This run uses the IHP SG13G2 PDK with a modified .lib file. The gates' delay, capacitance and power values were changed, so the results differ from those of the original IHP SG13G2. The other PDK files (.lef, .gds, wire RC) are unchanged.

===== src/rtl/cache_controller_pkg.sv =====
// Shared types and constants for the data-cache controller.
// Holds FSM state encodings, the data base address and cache field widths.
package cache_controller_pkg;

    typedef enum logic [1:0] {
        IDLE      = 2'd0,
        READ_MISS = 2'd1,
        WRITE     = 2'd2
    } cc_state_t;

    localparam logic [31:0] C_DATA_BASE = 32'd1024;

    localparam int TAG_W  = 10;
    localparam int ROW_W  = 6;
    localparam int COL_W  = 1;
    localparam int CADR_W = TAG_W + ROW_W + COL_W;

endpackage


===== src/rtl/cache_controller_sat_counter.sv =====
// Saturating up-counter; holds at all ones instead of wrapping.
// Ports: clk, rst (async active-low), i_inc, o_count[W-1:0].
module sat_counter #(
    parameter int W = 16
) (
    input  logic         clk,
    input  logic         rst,
    input  logic         i_inc,
    output logic [W-1:0] o_count
);

    logic [W-1:0] r_count;

    always_ff @(posedge clk or negedge rst) begin
        if (!rst) begin
            r_count <= '0;
        end else if (i_inc && (r_count != {W{1'b1}})) begin
            r_count <= r_count + 1'b1;
        end
    end

    assign o_count = r_count;

endmodule


===== src/rtl/cache_controller.sv =====
// Data-cache controller between the MEM stage and the SRAM controller.
// Ports: MEM request (address/wdata/mem_*), cache strobes, SRAM handshake, hit/miss counters.
module cache_controller
    import cache_controller_pkg::*;
#(
    parameter logic [31:0] DATA_BASE = C_DATA_BASE,
    parameter int          HIT_CNT_W = 16
) (
    input  logic                 clk,
    input  logic                 rst,
    input  logic [31:0]          address,
    input  logic [31:0]          wdata,
    input  logic                 mem_r_en,
    input  logic                 mem_w_en,
    output logic [31:0]          rdata,
    output logic                 ready,
    output logic [CADR_W-1:0]    cache_address,
    output logic [63:0]          cache_write_data,
    output logic                 cache_read_en,
    output logic                 cache_write_en,
    output logic                 cache_invalidate,
    input  logic [31:0]          cache_read_data,
    input  logic                 cache_hit,
    output logic [31:0]          sram_address,
    output logic [31:0]          sram_wdata,
    output logic                 sram_r_en,
    output logic                 sram_w_en,
    input  logic [63:0]          sram_rdata,
    input  logic                 sram_ready,
    output logic [HIT_CNT_W-1:0] hit_count,
    output logic [HIT_CNT_W-1:0] miss_count
);

    cc_state_t          r_state;
    cc_state_t          w_state_n;
    logic [CADR_W-1:0]  w_adj;
    logic               w_col;
    logic               w_hit_inc;
    logic               w_miss_inc;

    // DATA_BASE is word aligned, so only the word-address bits need subtracting.
    assign w_adj         = address[18:2] - DATA_BASE[18:2];
    assign w_col         = w_adj[0];
    assign cache_address = w_adj;
    assign sram_address  = address;
    assign sram_wdata    = wdata;
    assign cache_write_data = sram_rdata;

    always_ff @(posedge clk or negedge rst) begin
        if (!rst) begin
            r_state <= IDLE;
        end else begin
            r_state <= w_state_n;
        end
    end

    always_comb begin
        w_state_n        = r_state;
        ready            = 1'b1;
        rdata            = cache_read_data;
        cache_read_en    = 1'b0;
        cache_write_en   = 1'b0;
        cache_invalidate = 1'b0;
        sram_r_en        = 1'b0;
        sram_w_en        = 1'b0;
        w_hit_inc        = 1'b0;
        w_miss_inc       = 1'b0;
        unique case (r_state)
            IDLE: begin
                // Store wins over a simultaneous load.
                if (mem_w_en) begin
                    cache_invalidate = 1'b1;
                    sram_w_en        = 1'b1;
                    ready            = 1'b0;
                    w_state_n        = WRITE;
                end else if (mem_r_en) begin
                    if (cache_hit) begin
                        cache_read_en = 1'b1;
                        w_hit_inc     = 1'b1;
                    end else begin
                        sram_r_en  = 1'b1;
                        ready      = 1'b0;
                        w_miss_inc = 1'b1;
                        w_state_n  = READ_MISS;
                    end
                end
            end
            READ_MISS: begin
                sram_r_en = 1'b1;
                ready     = 1'b0;
                if (sram_ready) begin
                    cache_write_en = 1'b1;
                    rdata = w_col ? sram_rdata[63:32] : sram_rdata[31:0];
                    ready     = 1'b1;
                    w_state_n = IDLE;
                end
            end
            WRITE: begin
                sram_w_en = 1'b1;
                ready     = 1'b0;
                if (sram_ready) begin
                    ready     = 1'b1;
                    w_state_n = IDLE;
                end
            end
            default: w_state_n = IDLE;
        endcase
        // Strobes are forced quiet while reset is asserted.
        if (!rst) begin
            ready            = 1'b1;
            cache_read_en    = 1'b0;
            cache_write_en   = 1'b0;
            cache_invalidate = 1'b0;
            sram_r_en        = 1'b0;
            sram_w_en        = 1'b0;
            w_hit_inc        = 1'b0;
            w_miss_inc       = 1'b0;
            w_state_n        = IDLE;
        end
    end

    sat_counter #(.W(HIT_CNT_W)) u_hit_cnt (
        .clk     (clk),
        .rst     (rst),
        .i_inc   (w_hit_inc),
        .o_count (hit_count)
    );

    sat_counter #(.W(HIT_CNT_W)) u_miss_cnt (
        .clk     (clk),
        .rst     (rst),
        .i_inc   (w_miss_inc),
        .o_count (miss_count)
    );

endmodule


===== config.mk =====
export PLATFORM = ihp-sg13g2
export DESIGN_NAME = cache_controller
export DESIGN_NICKNAME = d
export VERILOG_FILES = /design/src/rtl/cache_controller_pkg.sv /design/src/rtl/cache_controller_sat_counter.sv /design/src/rtl/cache_controller.sv
export SDC_FILE = /design/constraint.sdc
export NUM_CORES = 1
export LEC_CHECK = 0
export BUFFER_PORTS_ARGS = -buffer_cell sg13g2_buf_2
export CAP_MARGIN = 5
export CORE_ASPECT_RATIO = 0.6
export CORE_UTILIZATION = 40
export CTS_CLUSTER_DIAMETER = 60
export CTS_CLUSTER_SIZE = 5
export DETAILED_ROUTE_END_ITERATION = 7
export LIB_FILES = /design/modified/sg13g2_stdcell_typ_1p20V_25C.lib
export MAX_ROUTING_LAYER = Metal4
export PLACE_DENSITY = 0.85
export SYNTH_ARGS = -nofsm -noshare
export SYNTH_HDL_FRONTEND = slang
export SYNTH_SLANG_ARGS = --single-unit

===== constraint.sdc =====
create_clock -name clk -period 4.61 [get_ports clk]
set_clock_uncertainty 0.1 [all_clocks]
set_input_delay 0.6915 -clock clk [delete_from_list [all_inputs] [get_ports clk]]
set_output_delay 0.6915 -clock clk [all_outputs]
set_load 0.005 [all_outputs]

===== ihp-sg13g2_excerpts/config.mk =====
# Excerpt of ihp-sg13g2/config.mk
# The design's config.mk overrides what is set with ?=.
export DONT_USE_CELLS += \
sg13g2_lgcp_1 \
sg13g2_sighold \
sg13g2_slgcp_1 \
sg13g2_dfrbp_2
export IO_PLACER_V ?= Metal2
export IO_PLACER_H ?= Metal3
export MIN_ROUTING_LAYER    ?= Metal2
export MAX_ROUTING_LAYER    ?= Metal5

===== ihp-sg13g2_excerpts/tech.lef =====
# Excerpt of ihp-sg13g2/lef/sg13g2_tech.lef
LAYER Metal1
  TYPE ROUTING ;
  DIRECTION HORIZONTAL ;
  PITCH 0.42 ;
  WIDTH 0.16 ;
END Metal1
LAYER Metal2
  TYPE ROUTING ;
  DIRECTION VERTICAL ;
  PITCH 0.48 ;
  WIDTH 0.20 ;
END Metal2
LAYER Metal3
  TYPE ROUTING ;
  DIRECTION HORIZONTAL ;
  PITCH 0.42 ;
  WIDTH 0.20 ;
END Metal3
LAYER Metal4
  TYPE ROUTING ;
  DIRECTION VERTICAL ;
  PITCH 0.48 ;
  WIDTH 0.20 ;
END Metal4
LAYER Metal5
  TYPE ROUTING ;
  DIRECTION HORIZONTAL ;
  PITCH 0.42 ;
  WIDTH 0.20 ;
END Metal5
# Excerpt of ihp-sg13g2/lef/sg13g2_stdcell.lef
SITE CoreSite
  CLASS CORE ;
  SIZE 0.48 BY 3.78 ;
END CoreSite

===== ihp-sg13g2_excerpts/setRC.tcl =====
# Excerpt of ihp-sg13g2/setRC.tcl
# Resistance in kohm and capacitance in pF, per um of wire. Final timing uses extracted values instead.
set_layer_rc -layer Metal2 -resistance 2.53519E-03 -capacitance 1.69121E-04
set_layer_rc -layer Metal3 -resistance 1.54329E-03 -capacitance 1.82832E-04
set_layer_rc -layer Metal4 -resistance 6.31424E-04 -capacitance 1.66454E-04
set_layer_rc -layer Metal5 -resistance 6.84051E-04 -capacitance 8.57431E-05
set_wire_rc -signal -resistance 2.07259E-03 -capacitance 1.73072E-04
set_wire_rc -clock -resistance 2.48603E-03 -capacitance 1.44812E-04

===== ihp-sg13g2_excerpts/modified/cells.lib =====
/* Modified .lib (not the original IHP SG13G2 values) */
/* Excerpt of the modified library that the flow read. It holds, for a selection of cell families,
   the type with the most instances after synthesis of the first run. It also covers part of the
   worst setup path after synthesis of the first run. Some of that path's arcs have their delay
   table, with only the index points near the path's slews and loads. Where several tables fit an
   arc's edges, the slowest sets its delay; tables that set no delay on this path are left out.
   Further tables are examples, with their first few index points only. Everything else is left out.
   */
/* /design/modified/sg13g2_stdcell_typ_1p20V_25C.lib (modified) */
library (sg13g2_stdcell_typ_1p20V_25C) {
  delay_model : table_lookup;
  capacitive_load_unit (1,pf);
  leakage_power_unit : "1pW";
  time_unit : "1ns";
  voltage_unit : "1V";
  nom_voltage : 1.2;
  power_lut_template (POWER_7x7ds1) {
    variable_1 : input_transition_time;
    variable_2 : total_output_net_capacitance;
  }
  lu_table_template (TIMING_DELAY_7x7ds1) {
    variable_1 : input_net_transition;
    variable_2 : total_output_net_capacitance;
  }
  power_lut_template (passive_POWER_7x1ds1) {
    variable_1 : input_transition_time;
  }
  cell (sg13g2_a21oi_1) {
    area : 9.072;
    cell_leakage_power : 42.3565;
    pin (Y) {
      direction : "output";
      function : "!((A1*A2)+B1)";
      max_capacitance : 0.3;
      timing () {
        related_pin : "A1";
        timing_sense : negative_unate;
        timing_type : combinational;
        cell_rise (TIMING_DELAY_7x7ds1) {
          index_1 ("0.0186, 0.0966, 0.174");
          index_2 ("0.001, 0.0234");
          values ( \
            "0.0684889, 0.260906", \
            "0.106066, 0.308297", \
            "0.126635, 0.34814" \
          );
        }
      }
    }
    pin (A1) {
      direction : "input";
      capacitance : 0.00286322;
    }
    pin (A2) {
      direction : "input";
      capacitance : 0.00289702;
    }
    pin (B1) {
      direction : "input";
      capacitance : 0.00273438;
    }
  }
  cell (sg13g2_and2_1) {
    area : 9.072;
    cell_leakage_power : 52.2918;
    pin (X) {
      direction : "output";
      function : "(A*B)";
      max_capacitance : 0.3;
      timing () {
        related_pin : "A";
        timing_sense : positive_unate;
        timing_type : combinational;
        cell_rise (TIMING_DELAY_7x7ds1) {
          index_1 ("0.0186, 0.0966, 0.174");
          index_2 ("0.001, 0.0234, 0.039");
          values ( \
            "0.11801, 0.240446, 0.318237", \
            "0.175307, 0.299476, 0.377132", \
            "0.212908, 0.338547, 0.416605" \
          );
        }
      }
    }
    pin (A) {
      direction : "input";
      capacitance : 0.00348331;
    }
    pin (B) {
      direction : "input";
      capacitance : 0.00347448;
    }
  }
  cell (sg13g2_buf_1) {
    area : 7.2576;
    cell_leakage_power : 51.849;
    pin (X) {
      direction : "output";
      function : "A";
      max_capacitance : 0.3;
      timing () {
        related_pin : "A";
        timing_sense : positive_unate;
        timing_type : combinational;
        cell_rise (TIMING_DELAY_7x7ds1) {
          index_1 ("0.0186, 0.0966");
          index_2 ("0.001, 0.0234, 0.039");
          values ( \
            "0.0606351, 0.140684, 0.193847", \
            "0.101229, 0.182058, 0.235307" \
          );
        }
      }
      internal_power () {
        related_pin : "A";
        rise_power (POWER_7x7ds1) {
          index_1 ("0.0186, 0.0966, 0.174");
          index_2 ("0.001, 0.0234, 0.039");
          values ( \
            "0.00668587, 0.00716557, 0.00715325", \
            "0.00636837, 0.00676156, 0.00685141", \
            "0.00641282, 0.00670126, 0.00671134" \
          );
        }
      }
    }
    pin (A) {
      direction : "input";
      capacitance : 0.0024671;
    }
  }
  cell (sg13g2_dfrbpq_1) {
    area : 48.9888;
    cell_leakage_power : 306.31;
    pin (Q) {
      direction : "output";
      function : "IQ";
      max_capacitance : 0.3;
      timing () {
        related_pin : "CLK";
        timing_sense : non_unate;
        timing_type : rising_edge;
        cell_rise (TIMING_DELAY_7x7ds1) {
          index_1 ("0.0186, 0.0966, 0.174");
          index_2 ("0.001, 0.0234, 0.039");
          values ( \
            "0.279798, 0.396585, 0.474121", \
            "0.347051, 0.464867, 0.54261", \
            "0.392998, 0.510598, 0.588321" \
          );
        }
      }
    }
    pin (CLK) {
      direction : "input";
      capacitance : 0.00304665;
      internal_power () {
        rise_power (passive_POWER_7x1ds1) {
          index_1 ("0.0186, 0.0966");
          values ( \
            "0.00950025, 0.00916803" \
          );
        }
      }
    }
    pin (D) {
      direction : "input";
      capacitance : 0.00156158;
    }
    pin (RESET_B) {
      direction : "input";
      capacitance : 0.00559533;
    }
    ff (IQ,IQN) {
      clear : "RESET_B'";
      clocked_on : "CLK";
      next_state : "D";
    }
  }
  cell (sg13g2_inv_1) {
    area : 5.4432;
    cell_leakage_power : 27.7214;
    pin (Y) {
      direction : "output";
      function : "!(A)";
      max_capacitance : 0.3;
      timing () {
        related_pin : "A";
        timing_sense : negative_unate;
        timing_type : combinational;
        cell_rise (TIMING_DELAY_7x7ds1) {
          index_1 ("0.0186, 0.0966, 0.174");
          index_2 ("0.001, 0.0234, 0.039");
          values ( \
            "0.0294075, 0.121403, 0.183236", \
            "0.0569618, 0.182152, 0.246449", \
            "0.0707268, 0.230273, 0.302069" \
          );
        }
      }
    }
    pin (A) {
      direction : "input";
      capacitance : 0.00272408;
    }
  }
  cell (sg13g2_mux2_1) {
    area : 18.144;
    cell_leakage_power : 174.901;
    pin (X) {
      direction : "output";
      function : "(!S*A0)+(S*A1)";
      max_capacitance : 0.3;
      timing () {
        related_pin : "A0";
        timing_sense : positive_unate;
        timing_type : combinational;
        cell_rise (TIMING_DELAY_7x7ds1) {
          index_1 ("0.0186, 0.0966, 0.174");
          index_2 ("0.001, 0.0234, 0.039");
          values ( \
            "0.109645, 0.207655, 0.269261", \
            "0.158932, 0.257404, 0.319144", \
            "0.192472, 0.292183, 0.354121" \
          );
        }
      }
    }
    pin (A0) {
      direction : "input";
      capacitance : 0.00342008;
    }
    pin (A1) {
      direction : "input";
      capacitance : 0.00354807;
    }
    pin (S) {
      direction : "input";
      capacitance : 0.00621188;
    }
  }
  cell (sg13g2_nand2_1) {
    area : 7.2576;
    cell_leakage_power : 61.7467;
    pin (Y) {
      direction : "output";
      function : "!(A*B)";
      max_capacitance : 0.3;
      internal_power () {
        related_pin : "B";
        rise_power (POWER_7x7ds1) {
          index_1 ("0.0186, 0.0966");
          index_2 ("0.001, 0.0234");
          values ( \
            "0.00220587, 0.00237271", \
            "0.00203336, 0.00221878" \
          );
        }
      }
    }
    pin (A) {
      direction : "input";
      capacitance : 0.00349198;
    }
    pin (B) {
      direction : "input";
      capacitance : 0.00360353;
    }
  }
  cell (sg13g2_nand2b_1) {
    area : 9.072;
    pin (Y) {
      direction : "output";
      function : "!(!A_N*B)";
      max_capacitance : 0.3;
      timing () {
        related_pin : "B";
        timing_sense : negative_unate;
        timing_type : combinational;
        cell_fall (TIMING_DELAY_7x7ds1) {
          index_1 ("0.174, 0.3294, 0.6408");
          index_2 ("0.001, 0.0234");
          values ( \
            "0.0995622, 0.262457", \
            "0.12409, 0.329696", \
            "0.156915, 0.434621" \
          );
        }
      }
    }
    pin (A_N) {
      direction : "input";
      capacitance : 0.00271304;
    }
    pin (B) {
      direction : "input";
      capacitance : 0.0036607;
    }
  }
  cell (sg13g2_nor2b_1) {
    area : 9.072;
    cell_leakage_power : 88.5754;
    pin (Y) {
      direction : "output";
      function : "!(A+!B_N)";
      max_capacitance : 0.3;
    }
    pin (A) {
      direction : "input";
      capacitance : 0.00406364;
    }
    pin (B_N) {
      direction : "input";
      capacitance : 0.00314964;
    }
  }
  cell (sg13g2_nor3_1) {
    area : 9.072;
    pin (Y) {
      direction : "output";
      function : "!(A+B+C)";
      max_capacitance : 0.3;
      timing () {
        related_pin : "C";
        timing_sense : negative_unate;
        timing_type : combinational;
        cell_rise (TIMING_DELAY_7x7ds1) {
          index_1 ("0.0186, 0.0966");
          index_2 ("0.001, 0.0234");
          values ( \
            "0.0857532, 0.399209", \
            "0.124688, 0.445099" \
          );
        }
      }
    }
    pin (A) {
      direction : "input";
      capacitance : 0.00418526;
    }
    pin (B) {
      direction : "input";
      capacitance : 0.00420094;
    }
    pin (C) {
      direction : "input";
      capacitance : 0.00402928;
    }
  }
  cell (sg13g2_o21ai_1) {
    area : 9.072;
    cell_leakage_power : 101.312;
    pin (Y) {
      direction : "output";
      function : "!((A1+A2)*B1)";
      max_capacitance : 0.3;
      timing () {
        related_pin : "A1";
        timing_sense : negative_unate;
        timing_type : combinational;
        cell_rise (TIMING_DELAY_7x7ds1) {
          index_1 ("0.0186, 0.0966, 0.174");
          index_2 ("0.001, 0.0234, 0.039");
          values ( \
            "0.132346, 0.442781, 0.655348", \
            "0.18879, 0.506943, 0.720071", \
            "0.22549, 0.561855, 0.775762" \
          );
        }
      }
    }
    pin (A1) {
      direction : "input";
      capacitance : 0.00414701;
    }
    pin (A2) {
      direction : "input";
      capacitance : 0.00410894;
    }
    pin (B1) {
      direction : "input";
      capacitance : 0.00394784;
    }
  }
  cell (sg13g2_or2_1) {
    area : 9.072;
    cell_leakage_power : 59.7454;
    pin (X) {
      direction : "output";
      function : "(A+B)";
      max_capacitance : 0.3;
    }
    pin (A) {
      direction : "input";
      capacitance : 0.00325875;
    }
    pin (B) {
      direction : "input";
      capacitance : 0.0030322;
    }
  }
  cell (sg13g2_or4_1) {
    area : 14.5152;
    pin (X) {
      direction : "output";
      function : "(A+B+C+D)";
      max_capacitance : 0.3;
      timing () {
        related_pin : "A";
        timing_sense : positive_unate;
        timing_type : combinational;
        cell_fall (TIMING_DELAY_7x7ds1) {
          index_1 ("0.0186, 0.0966, 0.174");
          index_2 ("0.001, 0.0234");
          values ( \
            "0.22918, 0.336149", \
            "0.261387, 0.368331", \
            "0.284621, 0.392334" \
          );
        }
      }
    }
    pin (A) {
      direction : "input";
      capacitance : 0.00341596;
    }
    pin (B) {
      direction : "input";
      capacitance : 0.00329624;
    }
    pin (C) {
      direction : "input";
      capacitance : 0.00325299;
    }
    pin (D) {
      direction : "input";
      capacitance : 0.00314462;
    }
  }
  cell (sg13g2_xnor2_1) {
    area : 14.5152;
    cell_leakage_power : 111.017;
    pin (Y) {
      direction : "output";
      function : "!(A^B)";
      max_capacitance : 0.3;
    }
    pin (A) {
      direction : "input";
      capacitance : 0.0053407;
    }
    pin (B) {
      direction : "input";
      capacitance : 0.00483389;
    }
  }
  cell (sg13g2_xor2_1) {
    area : 14.5152;
    pin (X) {
      direction : "output";
      function : "(A^B)";
      max_capacitance : 0.3;
      timing () {
        related_pin : "B";
        timing_sense : positive_unate;
        timing_type : combinational;
        when : "!A";
        cell_rise (TIMING_DELAY_7x7ds1) {
          index_1 ("0.0186, 0.0966, 0.174, 0.3294");
          index_2 ("0.001, 0.0234");
          values ( \
            "0.0973164, 0.264351", \
            "0.138029, 0.307887", \
            "0.165708, 0.335665", \
            "0.206575, 0.376949" \
          );
        }
      }
    }
    pin (A) {
      direction : "input";
      capacitance : 0.00545801;
    }
    pin (B) {
      direction : "input";
      capacitance : 0.00487883;
    }
  }
}

# results with the modified .lib
---- Use of the excerpt's cells after synthesis of the first run ----
cells by type
  library cell      number  area (um^2)
  buf_1             150     1088.6
  nand2_1           56      406.4
  a21oi_1           44      399.2
  nor2b_1           38      344.7
  o21ai_1           38      344.7
  dfrbpq_1          34      1665.6
  xnor2_1           11      159.7
  mux2_1            7       127.0
  inv_1             7       38.1
  xor2_1            6       87.1
  and2_1            6       54.4
  nor3_1            5       45.4
  nand2b_1          4       36.3
  or2_1             3       27.2
  or4_1             1       14.5
  other types (12)  57      580.6
  all cells         467     5419.6

---- Cell delays on the worst setup path before layout of the first run ----
No wires, ideal clock.
start of the path
  path type ............................... input to output
  arrival at the input port ............... 0.6915 ns
arc by arc
  library cell  pins    transitions   slew at the input (ns)  fanout  output load (pF)  cell delay (ns)  arrival at the output (ns)
  or4_1         A -> X  fall -> fall  0.0000                  3       0.0126            0.2770           0.9685
  nor3_1        C -> Y  fall -> rise  0.0895                  3       0.0115            0.2712           1.2396
  nand2b_1      B -> Y  rise -> fall  0.2906                  2       0.0088            0.1856           1.4252
  nor2_1        B -> Y  fall -> rise  0.1264                  1       0.0050            0.1405           1.5657
  xor2_1        B -> X  rise -> rise  0.1217                  1       0.0050            0.1773           1.7431
at the end point
  arrival ................................. 1.7431 ns
  data required time ...................... 3.8185 ns
  path slack .............................. 2.0754 ns

# results with the modified .lib
==> impl_metrics.yaml, run 1 <==
run_status:
  run_status: "completed"
sta:
  max_slew.worst_pin.slew_ns: 0.649
  setup_viol: 0
  fin_crit_ns: 3.22
  grt_setup_unrepaired: "false"
  aggregate_negative_setup_slack_ns: 0
  worst_hold_slack_ns: 0.438
  fin_ws_ns: 1.39
  max_freq_mhz: 310
  timing.slew.headroom: 0.741
  fraction_of_the_cycle_the_final_worst_path_needs: 0.699
  finalHoldViolations: 0
  timing.final.max_slew_violations: 0
  pins_over_their_fanout_limit: 0
critical_path:
  crit_family: "buffers and inverters"
  critical_path.n_buffers_inverters: 4
  timing.critical_path.required_ns: 3.82
  worst-endpoint-arrival_ns: 2.43
  critical-path-slowest-cell: "dfrbpq_1"
  worst_setup_path_end_kind: "output pin"
  worst-path-max-fanout: 8
  criticalPathCategory: "reg2out"
  cp_most_frequent_cell: "buf_1"
  cp_slowest_stage_delay_ns: 0.42
  path_cells: "nor2b_1 -> nand2_1 -> buf_1 -> buf_1 -> buf_1 -> o21ai_1 -> buf_2"
  cp-start-kind: "register"
layout:
  proportion_of_layout_cells_with_a_drive_suffix_above_1: 0.456
  filler_cell_count: 773
  areaGrowthSynthToFinish_pct: 32.7
  final_net_count: 785
  multiInputGateArea_sq_um: 2630
  antenna_cells: 0
  area.sequential_sq_um: 1670
  final_design_area_no_fill_sq_um: 7190
placed_design:
  placement.setup.worst_slack_ns: 1.53
  dp_hpwl_mm: 17.0
  area_after_dpl_sq_um: 6920
  numPortBuffers: 265
  routabilityCongestion: 0.799
clock_tree:
  cts_repair_resize_count: 0
  cts_setup_buffers: 0
  path_clk_slew_ns: 0.04
  cts.path.max_buffers: 2
  insertion_delay_ns: 0.22
  cts_tree: "done"
  clockRootBuffer: "buf_8"
  ctsHoldBuffers: 0
  clock_tree.htree_level_count: 3
  numCtsBuffers: 9
  clock-sinks: 34
floorplanning:
  num_tap_cells: 0
  fp.coreArea_sq_um: 13000
  fp.dieH_microns: 125
  rows: 23
  die_area_sq_um: 23200
  floorplan.initialDensity: 0.416
  pin_count: 381
  fp.dieW_microns: 185
yosys:
  ys.warnings.count: 1
  synth.lib_cells_used.distinct: 27
  synth_seq_area_share: 0.307
  synth.avg_cell_area_sq_um: 11.6
  synth_top_cells_by_area: "dfrbpq_1, buf_1, nand2_1, a21oi_1, nor2b_1"
  postSynthNetCount: 633
  synthesis.area_sq_um: 5420
  yosys.cell_count.top_type: "buf_1"
  synth_common_cells: "buf_1, nand2_1, a21oi_1, nor2b_1, o21ai_1"
  area_fraction_of_the_dominant_cell_type_after_synthesis: 0.307
  netlist.top_cell.by_area: "dfrbpq_1"
  postSynthCellCount: 467
  synth-main-ff-cell: "dfrbpq_1"
  synth_seq_cells: 34
power_and_ir_drop:
  power.ir.vdd_worst_uv: 3880
  clock_power_share: 0.331
  combinationalPowerShare: 0.220
  switching_power_uw: 202
  power.switching_fraction: 0.230
  p_int_uw: 679
  power_leakage_uw: 0.204
  seqPwrFrac: 0.449
  power-per-cell-area_nw_per_um2: 123
  report.power.total_uw: 881
route:
  first_iter_violations: 145
  wirelength_metal2_mm: 10.4
  wire_per_inst_microns: 30.8
  dr_vias: 3515
  drtPass1Iterations: 4
  post-route-drc-count: 0
  drt_wl_total_mm: 19.2
  via_per_inst: 5.64
  detail-route-antenna-nets: 0
  routed-wl-metal4_microns: 554
  metal3_wirelength_mm: 8.26
worst_hold_path:
  holdCritPathClass: "reg2reg"
global_route:
  grt_pass1_vias: 3701
  grt_antenna_before_repair: 0
  maximum_number_of_pins_on_one_net_before_global_route_repair: 9
  grt-ovfl-total: 0
  grt_first_pass_wirelength_mm: 27.9
  grt_use_total: 0.149
job:
  max-cap-violations: 0
cells by family after synthesis:
group / after synthesis / synth area share
buf+inv: 157 / 0.208
simple gates: 167 / 0.272
mux: 7 / 0.0234
compound gates: 85 / 0.144
flops: 34 / 0.307
xor+xnor: 17 / 0.0455
state kept, by name (all words and copies together), names as in the netlist:
| name | cells |
|---|---|
| u_hit_cnt.o_count | 16 |
| u_miss_cnt.o_count | 16 |
| r_state | 2 |
through the flow:
step,instances,utilization
floorplan,467,-
global placement,608,0.532
detailed placement,608,0.532
CTS,623,0.552
global route,623,0.552
finish,623,0.552
power groups by stage:
stage	clock network (uW)	registers, uW	logic (uW)
final	292	396	194
after global routing	310	399	211
after CTS	297	395	195
after detailed placement	0	399	195
after global placement	0	397	190
after floorplan	0	395	88.6
layout make-up:
| class | instances | area share |
|---|---|---|
| Inverter | 7 | 0.00530 |
| Sequential cell | 34 | 0.232 |
| Multi-Input combinational cell | 276 | 0.365 |
| Clock buffer | 15 | 0.0371 |
| Timing Repair Buffer | 291 | 0.361 |
layer usage:
layer	track usage	part of all wire
Metal4	0.00446	0.029
Metal3	0.173	0.43
Metal2	0.263	0.54
Metal5	-	0
final timing paths:
check                                                        from                                 to  slack, ns  cells past startpoint
worst max-delay path                       r_state[0]$_DFFE_PN0P_                           rdata[5]       1.39                      7
worst min-delay path            u_miss_cnt.o_count[4]$_DFFE_PN0P_  u_miss_cnt.o_count[4]$_DFFE_PN0P_       0.44                      1
worst max register to register             r_state[1]$_DFFE_PN0P_   u_hit_cnt.o_count[6]$_DFFE_PN0P_       1.99                      5
worst min register to register  u_miss_cnt.o_count[4]$_DFFE_PN0P_  u_miss_cnt.o_count[4]$_DFFE_PN0P_       0.44                      1
max in group asynchronous                                     rst   u_hit_cnt.o_count[1]$_DFFE_PN0P_       2.43                      5
min in group asynchronous                                     rst  u_miss_cnt.o_count[8]$_DFFE_PN0P_       0.74                      1
layout by cell type (no fill, tap or decap):
master    netlist  layout
a21o_1          1       1
a21oi_1        44      44
a221oi_1        1       1
a22oi_1         1       1
and2_1          6       6
and3_1          3       3
and4_1          5       5
buf_1         150      26
buf_2           0     271
buf_8           0       9
dfrbpq_1       34      34
inv_1           7       7
mux2_1          7       7
nand2_1        56      56
nand2b_1        4       4
nand3_1        13      13
nand4_1        10      10
nor2_1         16      16
nor2_2          2       2
nor2b_1        38      38
nor2b_2         1       1
nor3_1          5       5
nor4_1          3       3
nor4_2          1       1
o21ai_1        38      38
or2_1           3       3
or4_1           1       1
xnor2_1        11      11
xor2_1          6       6
(Power assumes the default switching activity.)
==> run 2: changes to the inputs <==
Settings changed: ABC_AREA from default to 1, CORE_UTILIZATION 40 to 35, PLACE_DENSITY 0.85 to 0.76.
Clock period 4.61 ns to 2.7 ns, I/O delays scaled along.
# results with the modified .lib
==> impl_metrics.yaml, run 2 <==
layout:
  finalCoreUtilization: 0.512
  filler_cell_count: 1000
  proportion_of_layout_cells_with_a_drive_suffix_above_1: 0.470
  area.sequential_sq_um: 1680
  layout_common_cells: "buf_2, buf_1, nand2_1"
  final_net_count: 906
  multiInputGateArea_sq_um: 3000
  antenna_cells: 0
  finish.cell_count_without_fillers: 745
  layout.cells.most_common: "buf_2"
  areaGrowthSynthToFinish_pct: 43.7
yosys:
  yosys.cell_count.top_type: "buf_1"
  synth_xor_area_frac: 0.0724
  synth_seq_area_share: 0.287
  main_combinational_cell_family_by_area_after_synthesis: "simple AND/OR/NAND/NOR gates"
  share_of_the_synthesized_area_in_compound_gates_ao_oa_aoi_oai: 0.125
  synth_common_cells: "buf_1, nand2_1, a21oi_1, nor2b_1"
  ys.warnings.count: 1
  area_fraction_of_the_dominant_cell_type_after_synthesis: 0.287
  synth_seq_cells: 34
  netlist.top_cell.by_area: "dfrbpq_1"
  synth_top_cells_by_area: "dfrbpq_1, buf_1, nand2_1, a21oi_1, nor2b_1"
  postSynthNetCount: 688
  synthesis.area_sq_um: 5810
  postSynthCellCount: 522
  synth.lib_cells_used.distinct: 20
  simple_logic_cell_fraction_of_the_synthesized_area: 0.298
  post_synth_mux_area_share: 0
  synth-main-ff-cell: "dfrbpq_1"
  synth.avg_cell_area_sq_um: 11.1
global_route:
  grt_first_pass_wirelength_mm: 30.1
  grt_antenna_before_repair: 0
  grt_pass1_vias: 3993
  maximum_number_of_pins_on_one_net_before_global_route_repair: 9
  grt_use_total: 0.139
  grt-ovfl-total: 0
worst_hold_path:
  holdPathStages: 3
  holdCritPathClass: "in2reg"
  min-delay-start: "mem_w_en"
  worstHoldEndpoint: "r_state[1]$_DFFE_PN0P_"
sta:
  max_slew.worst_pin.slew_ns: 0.342
  timing.final.max_slew_violations: 0
  finalHoldViolations: 0
  aggregate_negative_setup_slack_ns: 0
  pins_over_their_fanout_limit: 0
  max_freq_mhz: 380
  grt_setup_unrepaired: "true"
  timing.slew.headroom: 0.864
  fraction_of_the_cycle_the_final_worst_path_needs: 0.976
  fin_crit_ns: 2.63
  setup_viol: 0
critical_path:
  critical-path-slowest-cell: "dfrbpq_2"
  rr_startpoint: "u_hit_cnt.o_count[0]$_DFFE_PN0P_"
  r2r.worst_path.cells: 13
  worst-path-max-fanout: 7
  crit_family: "simple AND/OR/NAND/NOR gates"
  worst_setup_path_end_kind: "register"
  cp_slowest_stage_delay_ns: 0.34
  worst-r2r-setup-slack_ns: 0.07
  timing.critical_path.required_ns: 2.60
  source_of_the_critical_timing_path: "u_hit_cnt.o_count[0]$_DFFE_PN0P_"
  cp-start-kind: "register"
  path_cells: "nand3_1 -> nor2b_2 -> nand4_1 -> buf_2 -> nor2b_2 -> nand4_1 -> buf_1 -> nor2b_2 -> nand4_1 -> nand2_2 -> buf_8 -> nand2_2 -> nand2_2"
  criticalPathCategory: "reg2reg"
  critical_path.n_buffers_inverters: 3
  crit-reg2reg-capture: "u_hit_cnt.o_count[4]$_DFFE_PN0P_"
  worst-endpoint-arrival_ns: 2.54
clock_tree:
  cts_tree: "done"
  path_clk_slew_ns: 0.04
  insertion_delay_ns: 0.23
  numCtsBuffers: 9
  clock_tree.htree_level_count: 3
  cts.path.max_buffers: 2
  clock-sinks: 34
  clockRootBuffer: "buf_8"
route:
  first_iter_violations: 272
  drt_wl_total_mm: 21.3
  detail-route-antenna-nets: 0
  drtPass1Iterations: 4
  via_per_inst: 5.41
  dr_vias: 4029
  wire_per_inst_microns: 28.5
  post-route-drc-count: 0
power_and_ir_drop:
  power.ir.vdd_worst_uv: 3680
  power-per-cell-area_nw_per_um2: 196
  power_leakage_uw: 0.274
  clock_power_share: 0.305
  power.switching_fraction: 0.243
  combinationalPowerShare: 0.283
  switching_power_uw: 398
  p_int_uw: 1240
  seqPwrFrac: 0.412
floorplanning:
  rows: 26
  fp.dieW_microns: 201
  pin_count: 381
  floorplan.initialDensity: 0.356
  fp.dieH_microns: 135
  fp.coreArea_sq_um: 16300
  die_area_sq_um: 27100
  num_tap_cells: 0
placed_design:
  numPortBuffers: 265
  dp_hpwl_mm: 18.1
  placed_cells: 692
  routabilityCongestion: 0.631
job:
  max-cap-violations: 0
run_status:
  run_status: "completed"
==> run 2: cell families after synthesis <==
family,after synthesis
XOR/XNOR,29
buffers and inverters,174
AO/OA/AOI/OAI,79
flip-flops,34
AND/OR/NAND/NOR,206
==> run 2: power groups by stage <==
stage                     clock network [uW]  logic [uW]  registers (uW)
after floorplan                            0         193             695
after global placement                     0         422             677
after detailed placement                   0         433             680
after CTS                                508         437             674
after global routing                     531         506             680
final                                    500         463             675
==> run 2: per-layer routing <==
layer / global-route usage / routed length [microns] / vias up / share of wire
Metal5: - / 0 / - / 0
Metal4: 0.00888 / 1100 / 0 / 0.052
Metal3: 0.138 / 7910 / 179 / 0.37
Metal2: 0.271 / 12200 / 1839 / 0.58
Metal1: - / - / 2011 / -
==> run 2: worst min-delay path: stages <==
cell     delay (ns)
buf_2          0.08
nand3_1        0.09
o21ai_1        0.11
==> run 2: layout make-up <==
class,count,area share
clock buffers,16,0.0328
inverters,18,0.0117
repair buffers,363,0.395
flip-flops and latches,34,0.201
multi-input cells,314,0.360
==> run 2: worst max-delay path by stage <==
stage | cells past startpoint | end
2_1_floorplan | 11 | u_hit_cnt.o_count[12]$_DFFE_PN0P_
3_3_place_gp | 11 | u_hit_cnt.o_count[4]$_DFFE_PN0P_
3_5_place_dp | 11 | u_hit_cnt.o_count[4]$_DFFE_PN0P_
4_1_cts | 18 | u_hit_cnt.o_count[11]$_DFFE_PN0P_
5_1_grt | 13 | u_miss_cnt.o_count[8]$_DFFE_PN0P_
6_report | 13 | u_hit_cnt.o_count[4]$_DFFE_PN0P_
==> run 2: what timing repair did <==
| action | in CTS | in global routing |
|---|---|---|
| gates resized for setup | 2 | 53 |
| hold buffers | 0 | 0 |
| endpoints found under the setup margin | 27 | 62 |
| pin swaps | 5 | 10 |
| setup buffers | 27 | 13 |
==> run 2: per-stage QoR <==
step | area (sq um) | setup slack, ns | hold slack (ns) | total power, uW
4_1_cts | 8030 | 0.000581 | 0.414 | 1620
2_1_floorplan | 5830 | -0.136 | 0.409 | 888
3_3_place_gp | 7550 | -0.00346 | 0.426 | 1100
3_5_place_dp | 7550 | -0.255 | 0.438 | 1110
5_1_grt | 8350 | -0.125 | 0.454 | 1720
6_report | 8350 | 0.0651 | 0.435 | 1640
==> run 3: changes to the inputs <==
Settings changed: PLACE_DENSITY 0.76 to 0.79.
# results with the modified .lib
==> impl_metrics.yaml, run 3 (same netlist as run 2, synthesis figures left out) <==
run_status:
  run_status: "completed"
clock_tree:
  ctsHoldBuffers: 0
  clock-sinks: 34
  numCtsBuffers: 9
  cts.path.max_buffers: 2
  clockRootBuffer: "buf_8"
  insertion_delay_ns: 0.23
  path_clk_slew_ns: 0.04
  cts_tree: "done"
  clock_tree.htree_level_count: 3
floorplanning:
  fp.dieW_microns: 201
  fp.coreArea_sq_um: 16300
  die_area_sq_um: 27100
  num_tap_cells: 0
  pin_count: 381
  rows: 26
  fp.dieH_microns: 135
  floorplan.initialDensity: 0.356
sta:
  max_freq_mhz: 379
  max_slew.worst_pin.slew_ns: 0.356
  pins_over_their_fanout_limit: 0
  timing.final.max_slew_violations: 0
  setup_viol: 0
  fraction_of_the_cycle_the_final_worst_path_needs: 0.978
  finalHoldViolations: 0
  grt_setup_unrepaired: "true"
  fin_crit_ns: 2.64
  timing.slew.headroom: 0.858
global_route:
  grt_antenna_before_repair: 0
  grt_use_total: 0.122
  grt_first_pass_wirelength_mm: 26.8
  grt-ovfl-total: 0
  maximum_number_of_pins_on_one_net_before_global_route_repair: 9
  grt_pass1_vias: 3761
route:
  first_iter_violations: 235
  drt_wl_total_mm: 19.2
  drtPass1Iterations: 4
  wire_per_inst_microns: 26.8
  dr_vias: 3688
  detail-route-antenna-nets: 0
  post-route-drc-count: 0
  via_per_inst: 5.15
layout:
  proportion_of_layout_cells_with_a_drive_suffix_above_1: 0.447
  areaGrowthSynthToFinish_pct: 37.3
  filler_cell_count: 1031
  layout_common_cells: "buf_2, nand2_1, buf_1"
  layout.cells.most_common: "buf_2"
  finish.cell_count_without_fillers: 716
  area.sequential_sq_um: 1680
  final_net_count: 878
  finalCoreUtilization: 0.489
  antenna_cells: 0
  multiInputGateArea_sq_um: 2920
placed_design:
  routabilityCongestion: 0.678
  placed_cells: 685
  numPortBuffers: 265
  dp_hpwl_mm: 16.4
critical_path:
  worst-endpoint-arrival_ns: 2.54
  criticalPathCategory: "reg2reg"
  cp-start-kind: "register"
  worst-path-max-fanout: 7
  critical-path-slowest-cell: "dfrbpq_2"
  cp_slowest_stage_delay_ns: 0.35
  path_cells: "nand3_1 -> nor2b_2 -> nand4_1 -> buf_2 -> nor2b_2 -> nand4_1 -> nor2b_2 -> nand4_1 -> buf_2 -> nand2_2 -> buf_8 -> nand2_1 -> nand2_1"
  timing.critical_path.required_ns: 2.60
  worst_setup_path_end_kind: "register"
power_and_ir_drop:
  power.switching_fraction: 0.238
  seqPwrFrac: 0.421
  power_leakage_uw: 0.281
  p_int_uw: 1230
  switching_power_uw: 383
  power-per-cell-area_nw_per_um2: 202
  combinationalPowerShare: 0.272
  clock_power_share: 0.307
  report.power.total_uw: 1610
  power.ir.vdd_worst_uv: 5310
worst_hold_path:
  holdCritPathClass: "in2reg"
job:
  max-cap-violations: 0
run 3: final timing paths:
check / startpoint / endpoint / slack (ns) / cells after the start
setup / recovery: u_miss_cnt.o_count[2]$_DFFE_PN0P_ / u_miss_cnt.o_count[11]$_DFFE_PN0P_ / 0.06 / 13
hold reg to reg: u_hit_cnt.o_count[3]$_DFFE_PN0P_ / u_hit_cnt.o_count[3]$_DFFE_PN0P_ / 0.47 / 2
min in group asynchronous: rst / u_miss_cnt.o_count[11]$_DFFE_PN0P_ / 0.49 / 1
max in group asynchronous: rst / u_hit_cnt.o_count[0]$_DFFE_PN0P_ / 1.06 / 4
hold / removal: mem_w_en / r_state[1]$_DFFE_PN0P_ / 0.44 / 3
setup reg to reg: u_miss_cnt.o_count[2]$_DFFE_PN0P_ / u_miss_cnt.o_count[11]$_DFFE_PN0P_ / 0.06 / 13
run 3: final cells by class:
cell class | instances | share of cell area
timing repair buffer | 335 | 0.378
multi-input combinational | 314 | 0.366
sequential | 34 | 0.210
clock buffer | 15 | 0.0334
inverter | 18 | 0.0123
run 3: power groups by stage:
stage	Clock [uW]	Combinational, uW	Sequential (uW)
finish	495	437	677
global route	530	475	680
CTS	502	426	677
detailed placement	0	421	682
global placement	0	416	679
floorplan	0	193	695
run 3: stage by stage:
stage / setup TNS [ns] / setup WS [ns] / area (sq um) / hold WS, ns
3_3_place_gp: 0 / 0.0548 / 7510 / 0.420
2_1_floorplan: -3.06 / -0.136 / 5830 / 0.409
3_5_place_dp: -0.973 / -0.0887 / 7510 / 0.445
4_1_cts: 0 / 0.000972 / 7800 / 0.434
6_report: 0 / 0.0602 / 7980 / 0.440
5_1_grt: -2.36 / -0.144 / 7980 / 0.463
run 3: what timing repair did:
action	4_1_cts	5_1_grt
setup buffers	3	14
endpoints found under the setup margin	16	37
pin swaps	1	7
hold endpoints to repair	0	0
gates resized for setup	0	18
run 3: routing by layer:
metal   share of wire  wire length (microns)  vias to the layer above  track usage
Metal1              -                      -                     1956            -
Metal2           0.53                  10200                     1657        0.210
Metal3           0.45                   8620                       75        0.145
Metal4          0.018                    353                        0      0.00419
Metal5              0                      0                        -            -
run 3: critical path, delay by kind of cell, from the launching register on:
family                 cells  cell delay, ns
flip-flops                 1            0.35
buffers and inverters      3            0.49
AND/OR/NAND/NOR           10            1.49
